--- src/rtl/mul_pipe_pkg.sv ---
// Shared definitions for the multiplier pipeline and its downstream consumers.
// Holds latency/width defaults, the accumulator FSM states and the counter-width helper.
package mul_pipe_pkg;

    localparam int PROD_W_DEF      = 16;
    localparam int MUL_LATENCY_DEF = 3;
    localparam int LEN_DEF         = 8;

    typedef enum logic {
        ACCUM = 1'b0,
        HOLD  = 1'b1
    } acc_state_e;

    // Width of a counter that must reach len-1; never narrower than one bit.
    function automatic int cnt_width(input int len);
        return (len <= 2) ? 1 : $clog2(len);
    endfunction

    localparam int CNT_W_DEF = cnt_width(LEN_DEF);

endpackage

--- src/rtl/valid_delay_line.sv ---
// Shift register that tracks issue validity through a fixed-latency pipeline.
// A synchronous flush empties every stage; the asynchronous reset does the same.
module valid_delay_line #(
    parameter int DEPTH = 3
) (
    input  logic clk,
    input  logic reset,
    input  logic flush_i,
    input  logic valid_i,
    output logic valid_o
);

    logic [DEPTH-1:0] stage_q;
    logic [DEPTH-1:0] stage_d;

    generate
        if (DEPTH == 1) begin : g_single
            always_comb stage_d = valid_i;
        end else begin : g_multi
            always_comb stage_d = {stage_q[DEPTH-2:0], valid_i};
        end
    endgenerate

    always_ff @(posedge clk or posedge reset) begin
        if (reset) begin
            stage_q <= '0;
        end else if (flush_i) begin
            stage_q <= '0;
        end else begin
            stage_q <= stage_d;
        end
    end

    assign valid_o = stage_q[DEPTH-1];

endmodule

--- src/rtl/product_accumulator.sv ---
// Sums each group of LEN valid multiplier products and presents the total on a valid/ready port.
// Build option: define ACC_SATURATE_EN for saturating accumulation with a per-group overflow flag.
module product_accumulator
    import mul_pipe_pkg::*;
#(
    parameter int PROD_W      = PROD_W_DEF,
    parameter int ACC_W       = 18,
    parameter int LEN         = LEN_DEF,
    parameter int MUL_LATENCY = MUL_LATENCY_DEF
) (
    input  logic              clk,
    input  logic              reset,
    input  logic              issue_valid,
    output logic              issue_ready,
    input  logic [PROD_W-1:0] product,
    input  logic              clear,
    output logic [ACC_W-1:0]  sum,
    output logic              sum_valid,
    input  logic              sum_ready,
    output logic              sum_ovf,
    output logic              state_dbg
);

    localparam int CNT_W = cnt_width(LEN);

    // Output handshake: sum is transferred in any cycle where sum_valid && sum_ready
    // is high at the rising edge; sum/sum_ovf are held stable until then.
    acc_state_e       state_q, state_d;
    logic [ACC_W-1:0] acc_q, acc_d;
    logic [CNT_W-1:0] cnt_q, cnt_d;
    logic [ACC_W-1:0] sum_q, sum_d;

    logic             issue_fire;
    logic             dl_out;
    logic             pv;
    logic             last;
    logic [ACC_W-1:0] acc_next;
    logic [ACC_W-1:0] prod_ext;

    assign issue_ready = !(state_q == HOLD && !sum_ready);
    assign issue_fire  = issue_valid && issue_ready;

    valid_delay_line #(
        .DEPTH (MUL_LATENCY)
    ) u_valid_delay_line (
        .clk     (clk),
        .reset   (reset),
        .flush_i (clear),
        .valid_i (issue_fire),
        .valid_o (dl_out)
    );

    // A clear in the same cycle as a returning product discards that product.
    assign pv       = dl_out && !clear;
    assign last     = pv && (cnt_q == CNT_W'(LEN - 1));
    assign prod_ext = {{(ACC_W - PROD_W){1'b0}}, product};

`ifdef ACC_SATURATE_EN
    logic [ACC_W:0] add_w;
    logic           grp_ovf;
    logic           ovf_q;
    logic           sum_ovf_q;

    assign add_w    = {1'b0, acc_q} + {1'b0, prod_ext};
    assign acc_next = add_w[ACC_W] ? {ACC_W{1'b1}} : add_w[ACC_W-1:0];
    assign grp_ovf  = ovf_q | add_w[ACC_W];

    always_ff @(posedge clk or posedge reset) begin
        if (reset) begin
            ovf_q     <= 1'b0;
            sum_ovf_q <= 1'b0;
        end else if (clear) begin
            ovf_q     <= 1'b0;
        end else if (last) begin
            sum_ovf_q <= grp_ovf;
            ovf_q     <= 1'b0;
        end else if (pv) begin
            ovf_q     <= grp_ovf;
        end
    end

    assign sum_ovf = sum_ovf_q;
`else
    assign acc_next = acc_q + prod_ext;
    assign sum_ovf  = 1'b0;
`endif

    always_comb begin
        state_d = state_q;
        acc_d   = acc_q;
        cnt_d   = cnt_q;
        sum_d   = sum_q;

        if (state_q == HOLD && sum_ready) begin
            state_d = ACCUM;
        end

        if (clear) begin
            acc_d = '0;
            cnt_d = '0;
        end else if (last) begin
            // A completing group reloads the output even if the held sum leaves this cycle.
            sum_d   = acc_next;
            acc_d   = '0;
            cnt_d   = '0;
            state_d = HOLD;
        end else if (pv) begin
            acc_d = acc_next;
            cnt_d = cnt_q + CNT_W'(1);
        end
    end

    always_ff @(posedge clk or posedge reset) begin
        if (reset) begin
            state_q <= ACCUM;
            acc_q   <= '0;
            cnt_q   <= '0;
            sum_q   <= '0;
        end else begin
            state_q <= state_d;
            acc_q   <= acc_d;
            cnt_q   <= cnt_d;
            sum_q   <= sum_d;
        end
    end

    assign sum       = sum_q;
    assign sum_valid = (state_q == HOLD);
    assign state_dbg = (state_q == HOLD);

endmodule

--- config.mk ---
export PLATFORM = asap7
export DESIGN_NAME = product_accumulator
export DESIGN_NICKNAME = d
export VERILOG_FILES = /design/src/rtl/mul_pipe_pkg.sv /design/src/rtl/valid_delay_line.sv /design/src/rtl/product_accumulator.sv
export SDC_FILE = /design/constraint.sdc
export NUM_CORES = 1
export LEC_CHECK = 0
export ABC_AREA = 1
export CORE_ASPECT_RATIO = 0.7
export CORE_UTILIZATION = 54
export CORNER = BC
export CTS_CLUSTER_SIZE = 12
export DETAILED_ROUTE_END_ITERATION = 10
export DONT_BUFFER_PORTS = 1
export PLACE_DENSITY = 0.72
export REMOVE_ABC_BUFFERS = 1
export SLEW_MARGIN = 20
export SYNTH_ARGS = -nofsm -noshare
export SYNTH_HDL_FRONTEND = slang
export SYNTH_SLANG_ARGS = --single-unit
--- constraint.sdc ---
# times in ps, capacitances in fF
create_clock -name clk -period 444 [get_ports clk]
set_input_delay 22.2 -clock clk [delete_from_list [all_inputs] [get_ports clk]]
set_output_delay 22.2 -clock clk [all_outputs]
set_load 2 [all_outputs]
==> run summary, run 1 <==
status -> finished clean
HP Start -> clear
Clk Latency, worst-skew pair -> 43 ps
ANT cells -> 0
core area -> 77.6 µm²
Post-Syn Area per Cell -> 0.132 µm²
MaxCap Viol Count -> 0
static leakage -> 26.2 nW
routed length on M3 -> 326 µm
Synth area leaders -> DFFASRHQNx1 (38%), NOR2x1 (8.5%), XOR2x2 (7.4%)
Worst Skew -> 3.09 ps
DRC violations left -> 0
layout cell share with drive strength beyond 1 -> 0.204
Reg2Reg Depth -> 5
Critical path origin -> u_valid_delay_line.stage_q[2]
ys flop type -> DFFASRHQNx1
pwr dens -> 5370 nW/µm²
grt total ovfl -> 0
Worst VDD drop -> 2.24 mV
clk slew on worst S/H paths -> 20 ps
count leader, synth -> INVx1
WP buf/inv -> 1
worst hold stages -> 3
unrepaired setup endpoints after global routing -> no
M4 wire len -> 82 µm
CTS Buf Count -> 5
commonest cells in the netlist -> INVx1 (63), DFFASRHQNx1 (43), NOR2x1 (42)
clock root buffer -> BUFx4
Rows -> 27
Total GRT Usage -> 0.0777
wl on M2 -> 305 µm
fin nets -> 403
Tcrit/Tclk final -> 0.546
share of the synthesized area in the top cell type -> 0.377
f_max -> 4.13 GHz
largest net degree at the start of global routing -> 44
die area -> 120 µm²
minimum clock period -> 242 ps
DRT antenna net count -> 0
Syn Inst Count -> 328
HP Class -> input port to register
Pre-antenna DRT Iters -> 4
Synth Cell Area -> 43.2 µm²
Vias -> 2814
Yosys warnings -> 1
R2R setup slack -> 202 ps
DR vias/cell -> 6.45
Post-Place Worst Slack -> 204 ps
RR Startpoint -> u_valid_delay_line.stage_q[2]
# Post-CTS Setup Buffers -> 0
crit path launch type -> register
CTS H-Tree Depth -> 2
Power Total -> 0.257 mW
register area share after synthesis -> 0.377
wire length per cell -> 1.71 µm
Synth-to-Final Area Change -> 10.6%
hpwl dp -> 585 µm
# fillers -> 424
count of different cell masters after synthesis -> 30
Worst-Margin Slew -> 132 ps
number of hold violations in the final report -> 0
cell mode on critical path -> NOR2x1
Slew headroom -> 0.589
Pins Over Slew Limit -> 0
worst path cell trace -> NOR2x1 -> AND3x1 -> BUFx3 -> NOR2x1 -> AOI21x1
critical path's largest stage delay -> 71 ps
chip width -> 12.7 µm
Starting DRT DRC Count -> 32
Final setup viols -> 0
CP required -> 474 ps
buffers added on ports -> 0
die height -> 9.49 µm
number of global-route vias before repair -> 2582
worst-path maximum fanout -> 20
Crit path arrival time -> 273 ps
CTS tree -> done
Longest Clk Path Bufs -> 2
IO Pins -> 43
first-pass GRT wire length -> 1200 µm
stages on the worst setup path -> 5
CP max stage cell -> AND3x1
setup ws final -> 202 ps
Top Family by Delay on Critical Path -> simple AND/OR/NAND/NOR gates
Initial Util -> 0.557
Sink Count -> 43
crit end category -> register
Post-Route WL -> 746 µm
setup TNS -> 0 ps
Seq cells post-synth -> 43
cell taking the most area after synthesis -> DFFASRHQNx1
gpl congestion -> 0.529
Setup Crit Path Kind -> register to register
asr flop ratio synth -> 1.00
[final cells by class]
| class | instances | area, µm² | area share |
|---|---|---|---|
| multi-input combinational | 206 | 23.1 | 0.482 |
| sequential | 43 | 16.3 | 0.341 |
| inverter | 68 | 3.08 | 0.0643 |
| tie | 44 | 1.92 | 0.0402 |
| tap | 54 | 1.57 | 0.0329 |
| timing repair buffer | 13 | 0.977 | 0.0204 |
| clock buffer | 6 | 0.744 | 0.0155 |
| clock inverter | 2 | 0.175 | 0.00366 |
[metrics by stage]
stage	instance area (µm²)	util	hold slack, ps	std cells
global placement	46.1	0.594	17.4	417
global route	47.8	0.617	2.31	436
detailed placement	46.1	0.594	17.8	417
floorplan	44.4	-	16.7	361
CTS	47.8	0.617	0.460	436
finish	47.8	0.617	1.27	436
[power by group]
group	switching, mW	total, mW	internal [mW]
logic	0.0336	0.0581	0.0245
registers	0.00351	0.100	0.0966
clock network	0.0530	0.0984	0.0454
[worst paths after layout]
check,to
max reg2reg,sum[14]
min,u_valid_delay_line.stage_q[2]
min reg2reg,u_valid_delay_line.stage_q[2]
min in group asynchronous,state_dbg
max in group asynchronous,sum[14]
max,sum[14]
[placed cells by master (no fill, tap or decap), types with 4 or more instances in the layout]
master,count
INVx1,63
DFFASRHQNx1,43
TIEHIx1,43
NOR2x1,42
NAND2x1,32
OAI21x1,24
XOR2x2,20
AOI21x1,19
AO21x1,18
BUFx2,11
XNOR2x2,8
AO32x1,6
MAJx2,5
NAND2x2,5
BUFx4,5
AND2x2,4
OA21x2,4
[worst reg2reg max path: stages, from the launching register on]
cell and delay [ps]:
DFFASRHQNx1 63, NOR2x1 18, AND3x1 71, BUFx3 47, NOR2x1 21, AOI21x1 12
[flip-flops by register name (all words and copies together), names as in the netlist]
register	count
acc_q	18
sum	18
u_valid_delay_line.stage_q	3
cnt_q	3
state_dbg	1
[metal layers]
metal,up-vias,part of all wire,global-route usage
M1,1057,-,-
M2,1561,0.41,0.196
M3,167,0.44,0.136
M4,29,0.11,0.0284
M5,0,0.042,0.0199
M6,0,0,0
M7,-,0,0
[cell families after synthesis]
| family | after synthesis | synth area share |
|---|---|---|
| AOI/OAI and AO/OA | 75 | 0.191 |
| xor gates and xnor gates | 33 | 0.124 |
| adders and majority gates | 6 | 0.0199 |
| buffers and inverters | 77 | 0.0877 |
| DFF | 43 | 0.377 |
| other | 2 | 0.00202 |
| and+or+nand+nor | 92 | 0.199 |
[repair_timing]
action / 4_1_cts / 5_1_grt
setup endpoints to repair: 0 / 0
gates resized for setup: 0 / 0
endpoints found under the hold margin: 51 / 0
hold buffers: 11 / 0
Power figures use the tool's default switching activity.
==> run 2, diff against run 1 <==
- clock period: 444 -> 247 ps (I/O delays scaled with it)
==> run summary, run 2 (synthesis results as in run 1) <==
hpwl dp -> 559 µm (was 585 µm)
core area -> 77.6 µm² (unchanged)
crit end category -> register (unchanged)
IO Pins -> 43 (unchanged)
critical path's largest stage delay -> 47 ps (was 71 ps)
clk slew on worst S/H paths -> 19 ps (was 20 ps)
buffers added on ports -> 0 (unchanged)
R2R setup slack -> 21 ps (was 202 ps)
worst path cell trace -> INVx1 -> NAND2x1 -> INVx1 -> FAx1 -> INVx1 -> NAND2x1 -> AOI21x1 -> NAND2x2 -> NAND2x2 -> AO21x1 -> XOR2x2 -> AOI21x1 (was NOR2x1 -> AND3x1 -> BUFx3 -> NOR2x1 -> AOI21x1)
Vias -> 2750 (was 2814)
Top Family by Delay on Critical Path -> simple AND/OR/NAND/NOR gates (unchanged)
Worst VDD drop -> 5.36 mV (was 2.24 mV)
hold slack -> 1.53 ps (was 1.27 ps)
Tcrit/Tclk final -> 0.915 (was 0.546)
most common cell after layout, fill and taps aside -> INVx1 (unchanged)
Rows -> 27 (unchanged)
Slew headroom -> 0.689 (was 0.589)
Post-Route WL -> 731 µm (was 746 µm)
ANT cells -> 0 (unchanged)
Setup Crit Path Kind -> register to register (unchanged)
crit path launch type -> register (unchanged)
Sink Count -> 43 (unchanged)
Clk Latency, worst-skew pair -> 43 ps (about the same)
minimum clock period -> 226 ps (was 242 ps)
status -> finished clean (unchanged)
DR vias/cell -> 6.22 (was 6.45)
pwr dens -> 9510 nW/µm² (was 5370 nW/µm²)
Initial Util -> 0.557 (unchanged)
fin nets -> 409 (was 403)
Pre-antenna DRT Iters -> 3 (was 4)
CTS Buf Count -> 5 (unchanged)
cell mode on critical path -> INVx1 (was NOR2x1)
setup TNS -> 0 ps (unchanged)
Longest Clk Path Bufs -> 2 (unchanged)
clock root buffer -> BUFx4 (unchanged)
wire length per cell -> 1.65 µm (was 1.71 µm)
setup ws final -> 21.1 ps (was 202 ps)
f_max -> 4.43 GHz (was 4.13 GHz)
number of global-route vias before repair -> 2569 (was 2582)
HP Class -> input port to register (unchanged)
WP buf/inv -> 3 (was 1)
Post-Place Worst Slack -> 24.0 ps (was 204 ps)
Final setup viols -> 0 (unchanged)
Cells after DPL -> 418 (was 417)
number of hold violations in the final report -> 0 (unchanged)
unrepaired setup endpoints after global routing -> no (unchanged)
wl on M2 -> 311 µm (was 305 µm)
worst-path maximum fanout -> 3 (was 20)
Synth-to-Final Area Change -> 11.8% (was 10.6%)
largest net degree at the start of global routing -> 44 (unchanged)
die height -> 9.49 µm (unchanged)
chip width -> 12.7 µm (unchanged)
Starting DRT DRC Count -> 28 (was 32)
Total GRT Usage -> 0.0781 (was 0.0777)
Crit path arrival time -> 256 ps (was 273 ps)
static leakage -> 26.7 nW (was 26.2 nW)
grt total ovfl -> 0 (unchanged)
gpl congestion -> 0.545 (was 0.529)
CP required -> 277 ps (was 474 ps)
CTS tree -> done (unchanged)
Resized cells post-CTS -> 0 (unchanged)
routed length on M3 -> 302 µm (was 326 µm)
die area -> 120 µm² (unchanged)
Pins Over Slew Limit -> 0 (unchanged)
CTS H-Tree Depth -> 2 (unchanged)
final non-filler cell total -> 442 (was 436)
commonest cells after routing, fill and taps aside -> INVx1 (63), DFFASRHQNx1 (43), TIEHIx1 (43) (unchanged)
Worst-Margin Slew -> 99.6 ps (was 132 ps)
Worst Skew -> 2.92 ps (was 3.09 ps)
MaxCap Viol Count -> 0 (unchanged)
layout cell share with drive strength beyond 1 -> 0.216 (was 0.204)
CP max stage cell -> DFFASRHQNx1 (was AND3x1)
DRC violations left -> 0 (unchanged)
M4 wire len -> 84 µm (was 82 µm)
DRT antenna net count -> 0 (unchanged)
first-pass GRT wire length -> 1200 µm (unchanged)
-- run 2: worst register-to-register path, delay by kind of cell (launching register included) --
family	cells	stage delay [ps]
buffers and inverters	3	39
adders and majority gates	1	16
and+or+nand+nor	4	51
DFF	1	47
xor gates and xnor gates	1	21
AOI/OAI and AO/OA	3	40
-- run 2: path summary, 6_finish.rpt --
check / depth (start not counted) / end / startpoint
worst max-delay path: 12 / sum[12] / acc_q[0]
worst min-delay path: 3 / sum[14] / product[14]
worst max register to register: 12 / sum[12] / acc_q[0]
worst min register to register: 1 / u_valid_delay_line.stage_q[1] / u_valid_delay_line.stage_q[0]
max in group asynchronous: 4 / acc_q[6] / reset
min in group asynchronous: 4 / state_dbg / reset
-- run 2: cell type report --
class / instances / area [µm²]
flip-flops and latches: 43 / 16.3
well taps: 54 / 1.57
repair buffers: 19 / 1.49
inverters: 68 / 3.08
clock buffers: 7 / 0.816
fillers: 432 / 29.2
clock inverters: 1 / 0.0875
multi-input cells: 206 / 23.1
tie cells: 44 / 1.92
-- run 2: metrics by stage --
stage                     power, mW  cell area, µm²  utilization
after floorplan               0.277            44.4            -
after global placement        0.284            46.2        0.596
after detailed placement      0.285            46.2        0.596
after CTS                     0.463            48.3        0.623
after global routing          0.476            48.3        0.623
final                         0.460            48.3        0.623
-- run 2: report_power, final --
group          switching [mW]  leakage (nW)  internal, mW
Combinational          0.0604          21.4        0.0452
Clock                  0.0898         0.718        0.0836
Sequential            0.00669          4.63         0.174
Total                   0.157          26.7         0.303
-- run 2: metal layers --
layer,vias up,global-route usage,part of all wire
M1,1067,-,-
M2,1498,0.202,0.43
M3,157,0.133,0.41
M4,28,0.0254,0.11
M5,0,0.0227,0.045
M6,0,0,0
M7,-,0,0
-- run 2: what timing repair did --
item	4_1_cts	5_1_grt
setup buffers	0	0
hold buffers	16	0
hold endpoints to repair	60	0
==> run 3, diff against run 2 <==
- PLACE_DENSITY: 0.72 -> 0.74
- clock period: 247 -> 190 ps (I/O delays scaled with it)
==> run summary, run 3 (synthesis results as in run 1) <==
IO Pins -> 43 (unchanged)
CP required -> 220 ps (was 277 ps)
fin nets -> 437 (was 409)
Clk Latency, worst-skew pair -> 44 ps (was 43 ps)
routed length on M3 -> 328 µm (was 302 µm)
Slew headroom -> 0.685 (was 0.689)
number of hold violations in the final report -> 0 (unchanged)
CTS tree -> done (unchanged)
Sink Count -> 43 (unchanged)
largest net degree at the start of global routing -> 44 (unchanged)
Setup Crit Path Kind -> register to register (unchanged)
wl on M2 -> 316 µm (was 311 µm)
setup ws final -> -25.0 ps (was 21.1 ps)
CTS Buf Count -> 5 (unchanged)
Worst-Margin Slew -> 101 ps (was 99.6 ps)
WP buf/inv -> 3 (unchanged)
crit end category -> register (unchanged)
Critical path origin -> acc_q[0] (unchanged)
clk slew on worst S/H paths -> 21 ps (was 19 ps)
CTS H-Tree Depth -> 2 (unchanged)
Final setup viols -> 27 (was 0)
worst-path maximum fanout -> 3 (unchanged)
DR vias/cell -> 6.19 (was 6.22)
cell mode on critical path -> INVx1 (unchanged)
Tcrit/Tclk final -> 1.13 (was 0.915)
Top Family by Delay on Critical Path -> flip-flops (was simple AND/OR/NAND/NOR gates)
hpwl dp -> 592 µm (was 559 µm)
layout cell share with drive strength beyond 1 -> 0.281 (was 0.216)
number of global-route vias before repair -> 2737 (was 2569)
RR Startpoint -> acc_q[0] (unchanged)
Rows -> 27 (unchanged)
Pins Over Slew Limit -> 0 (unchanged)
f_max -> 4.65 GHz (was 4.43 GHz)
dpl cell area -> 47.9 µm² (was 46.2 µm²)
DRC violations left -> 0 (unchanged)
# fillers -> 430 (was 432)
Starting DRT DRC Count -> 32 (was 28)
Worst VDD drop -> 5.99 mV (was 5.36 mV)
Worst Skew -> 3.69 ps (was 2.92 ps)
final non-filler cell total -> 470 (was 442)
chip width -> 12.7 µm (unchanged)
die height -> 9.49 µm (unchanged)
static leakage -> 30.0 nW (was 26.7 nW)
crit path launch type -> register (unchanged)
Synth-to-Final Area Change -> 18.0% (was 11.8%)
post-route cell area -> 51.0 µm² (was 48.3 µm²)
Post-Place Worst Slack -> -27.7 ps (was 24.0 ps)
ANT cells -> 0 (unchanged)
critical path's largest stage delay -> 45 ps (was 47 ps)
HP Class -> input port to register (unchanged)
Post-Route WL -> 757 µm (was 731 µm)
grt total ovfl -> 0 (unchanged)
MaxCap Viol Count -> 0 (unchanged)
first-pass GRT wire length -> 1270 µm (was 1200 µm)
minimum clock period -> 215 ps (was 226 ps)
M4 wire len -> 80 µm (was 84 µm)
core area -> 77.6 µm² (unchanged)
most common cell after layout, fill and taps aside -> INVx1 (unchanged)
buffers added on ports -> 0 (unchanged)
Vias -> 2910 (was 2750)
status -> complete, but fails checks (was finished clean)
Crit path arrival time -> 245 ps (was 256 ps)
wire length per cell -> 1.61 µm (was 1.65 µm)
worst path cell trace -> INVx1 -> NAND2x1 -> INVx1 -> FAx1 -> INVx1 -> NAND2x1 -> AOI21x1 -> NAND2x2 -> AOI21x1 -> NOR2x1 -> XOR2x1 -> OAI21x1 (was INVx1 -> NAND2x1 -> INVx1 -> FAx1 -> INVx1 -> NAND2x1 -> AOI21x1 -> NAND2x2 -> NAND2x2 -> AO21x1 -> XOR2x2 -> AOI21x1)
gpl congestion -> 0.529 (was 0.545)
pwr dens -> 12000 nW/µm² (was 9510 nW/µm²)
failing checks -> negative setup slack
clock root buffer -> BUFx4 (unchanged)
Cells after DPL -> 436 (was 418)
HP Start -> product[5] (was product[14])
commonest cells after routing, fill and taps aside -> INVx1 (62), DFFASRHQNx1 (43), TIEHIx1 (43) (was INVx1 (63), DFFASRHQNx1 (43), TIEHIx1 (43))
die area -> 120 µm² (unchanged)
Initial Util -> 0.557 (unchanged)
unrepaired setup endpoints after global routing -> yes (was no)
Total GRT Usage -> 0.0815 (was 0.0781)
Pre-antenna DRT Iters -> 4 (was 3)
DRT antenna net count -> 0 (unchanged)
Longest Clk Path Bufs -> 2 (unchanged)
CP max stage cell -> DFFASRHQNx1 (unchanged)
## run 3: layer usage
| metal | track usage | vias to the layer above | share of wire |
|---|---|---|---|
| M4 | 0.0294 | 37 | 0.11 |
| M5 | 0.0241 | 0 | 0.044 |
| M1 | - | 1124 | - |
| M3 | 0.146 | 162 | 0.43 |
| M2 | 0.199 | 1587 | 0.42 |
| M6 | 0 | 0 | 0 |
| M7 | 0 | - | 0 |
## run 3: path summary, 6_finish.rpt
check	end	depth (start not counted)	slack, ps
hold reg to reg	u_valid_delay_line.stage_q[1]	1	36
min in group asynchronous	cnt_q[1]	4	5
setup / recovery	acc_q[16]	12	-25
setup reg to reg	acc_q[16]	12	-25
hold / removal	acc_q[5]	3	0.8
max in group asynchronous	acc_q[13]	4	160
## run 3: power by group
group | internal (mW) | switching [mW] | total (mW) | leakage (nW)
sequential | 0.226 | 0.00746 | 0.233 | 4.63
combinational | 0.0683 | 0.0834 | 0.152 | 24.6
clock | 0.105 | 0.122 | 0.228 | 0.739
## run 3: layout make-up
type | count | area (µm²) | share of cell area
sequential | 43 | 16.3 | 0.320
timing repair buffer | 47 | 3.97 | 0.0777
tap | 54 | 1.57 | 0.0309
multi-input combinational | 206 | 23.2 | 0.456
tie | 44 | 1.92 | 0.0377
inverter | 68 | 3.09 | 0.0606
clock inverter | 2 | 0.175 | 0.00343
clock buffer | 6 | 0.744 | 0.0146
## run 3: stage by stage
step	util	hold slack, ps	TNS (ps)	total power [mW]
detailed placement	0.617	4.86	-286	0.378
finish	0.658	0.808	-382	0.612
CTS	0.656	0.167	-331	0.617
floorplan	-	4.01	-965	0.360
global route	0.658	0.214	-565	0.632
global placement	0.617	4.85	-253	0.377
## run 3: what timing repair did
action                     CTS  global route
hold endpoints to repair    74             0
resized for setup            3             3
setup endpoints to repair   25            29
setup buffers                4             1
hold buffers                22             0
pin swaps                   14            22
## run 3: tightest hold or removal path: stages
cell and delay (ps):
XNOR2x1 12, XOR2x2 22, AO32x1 13
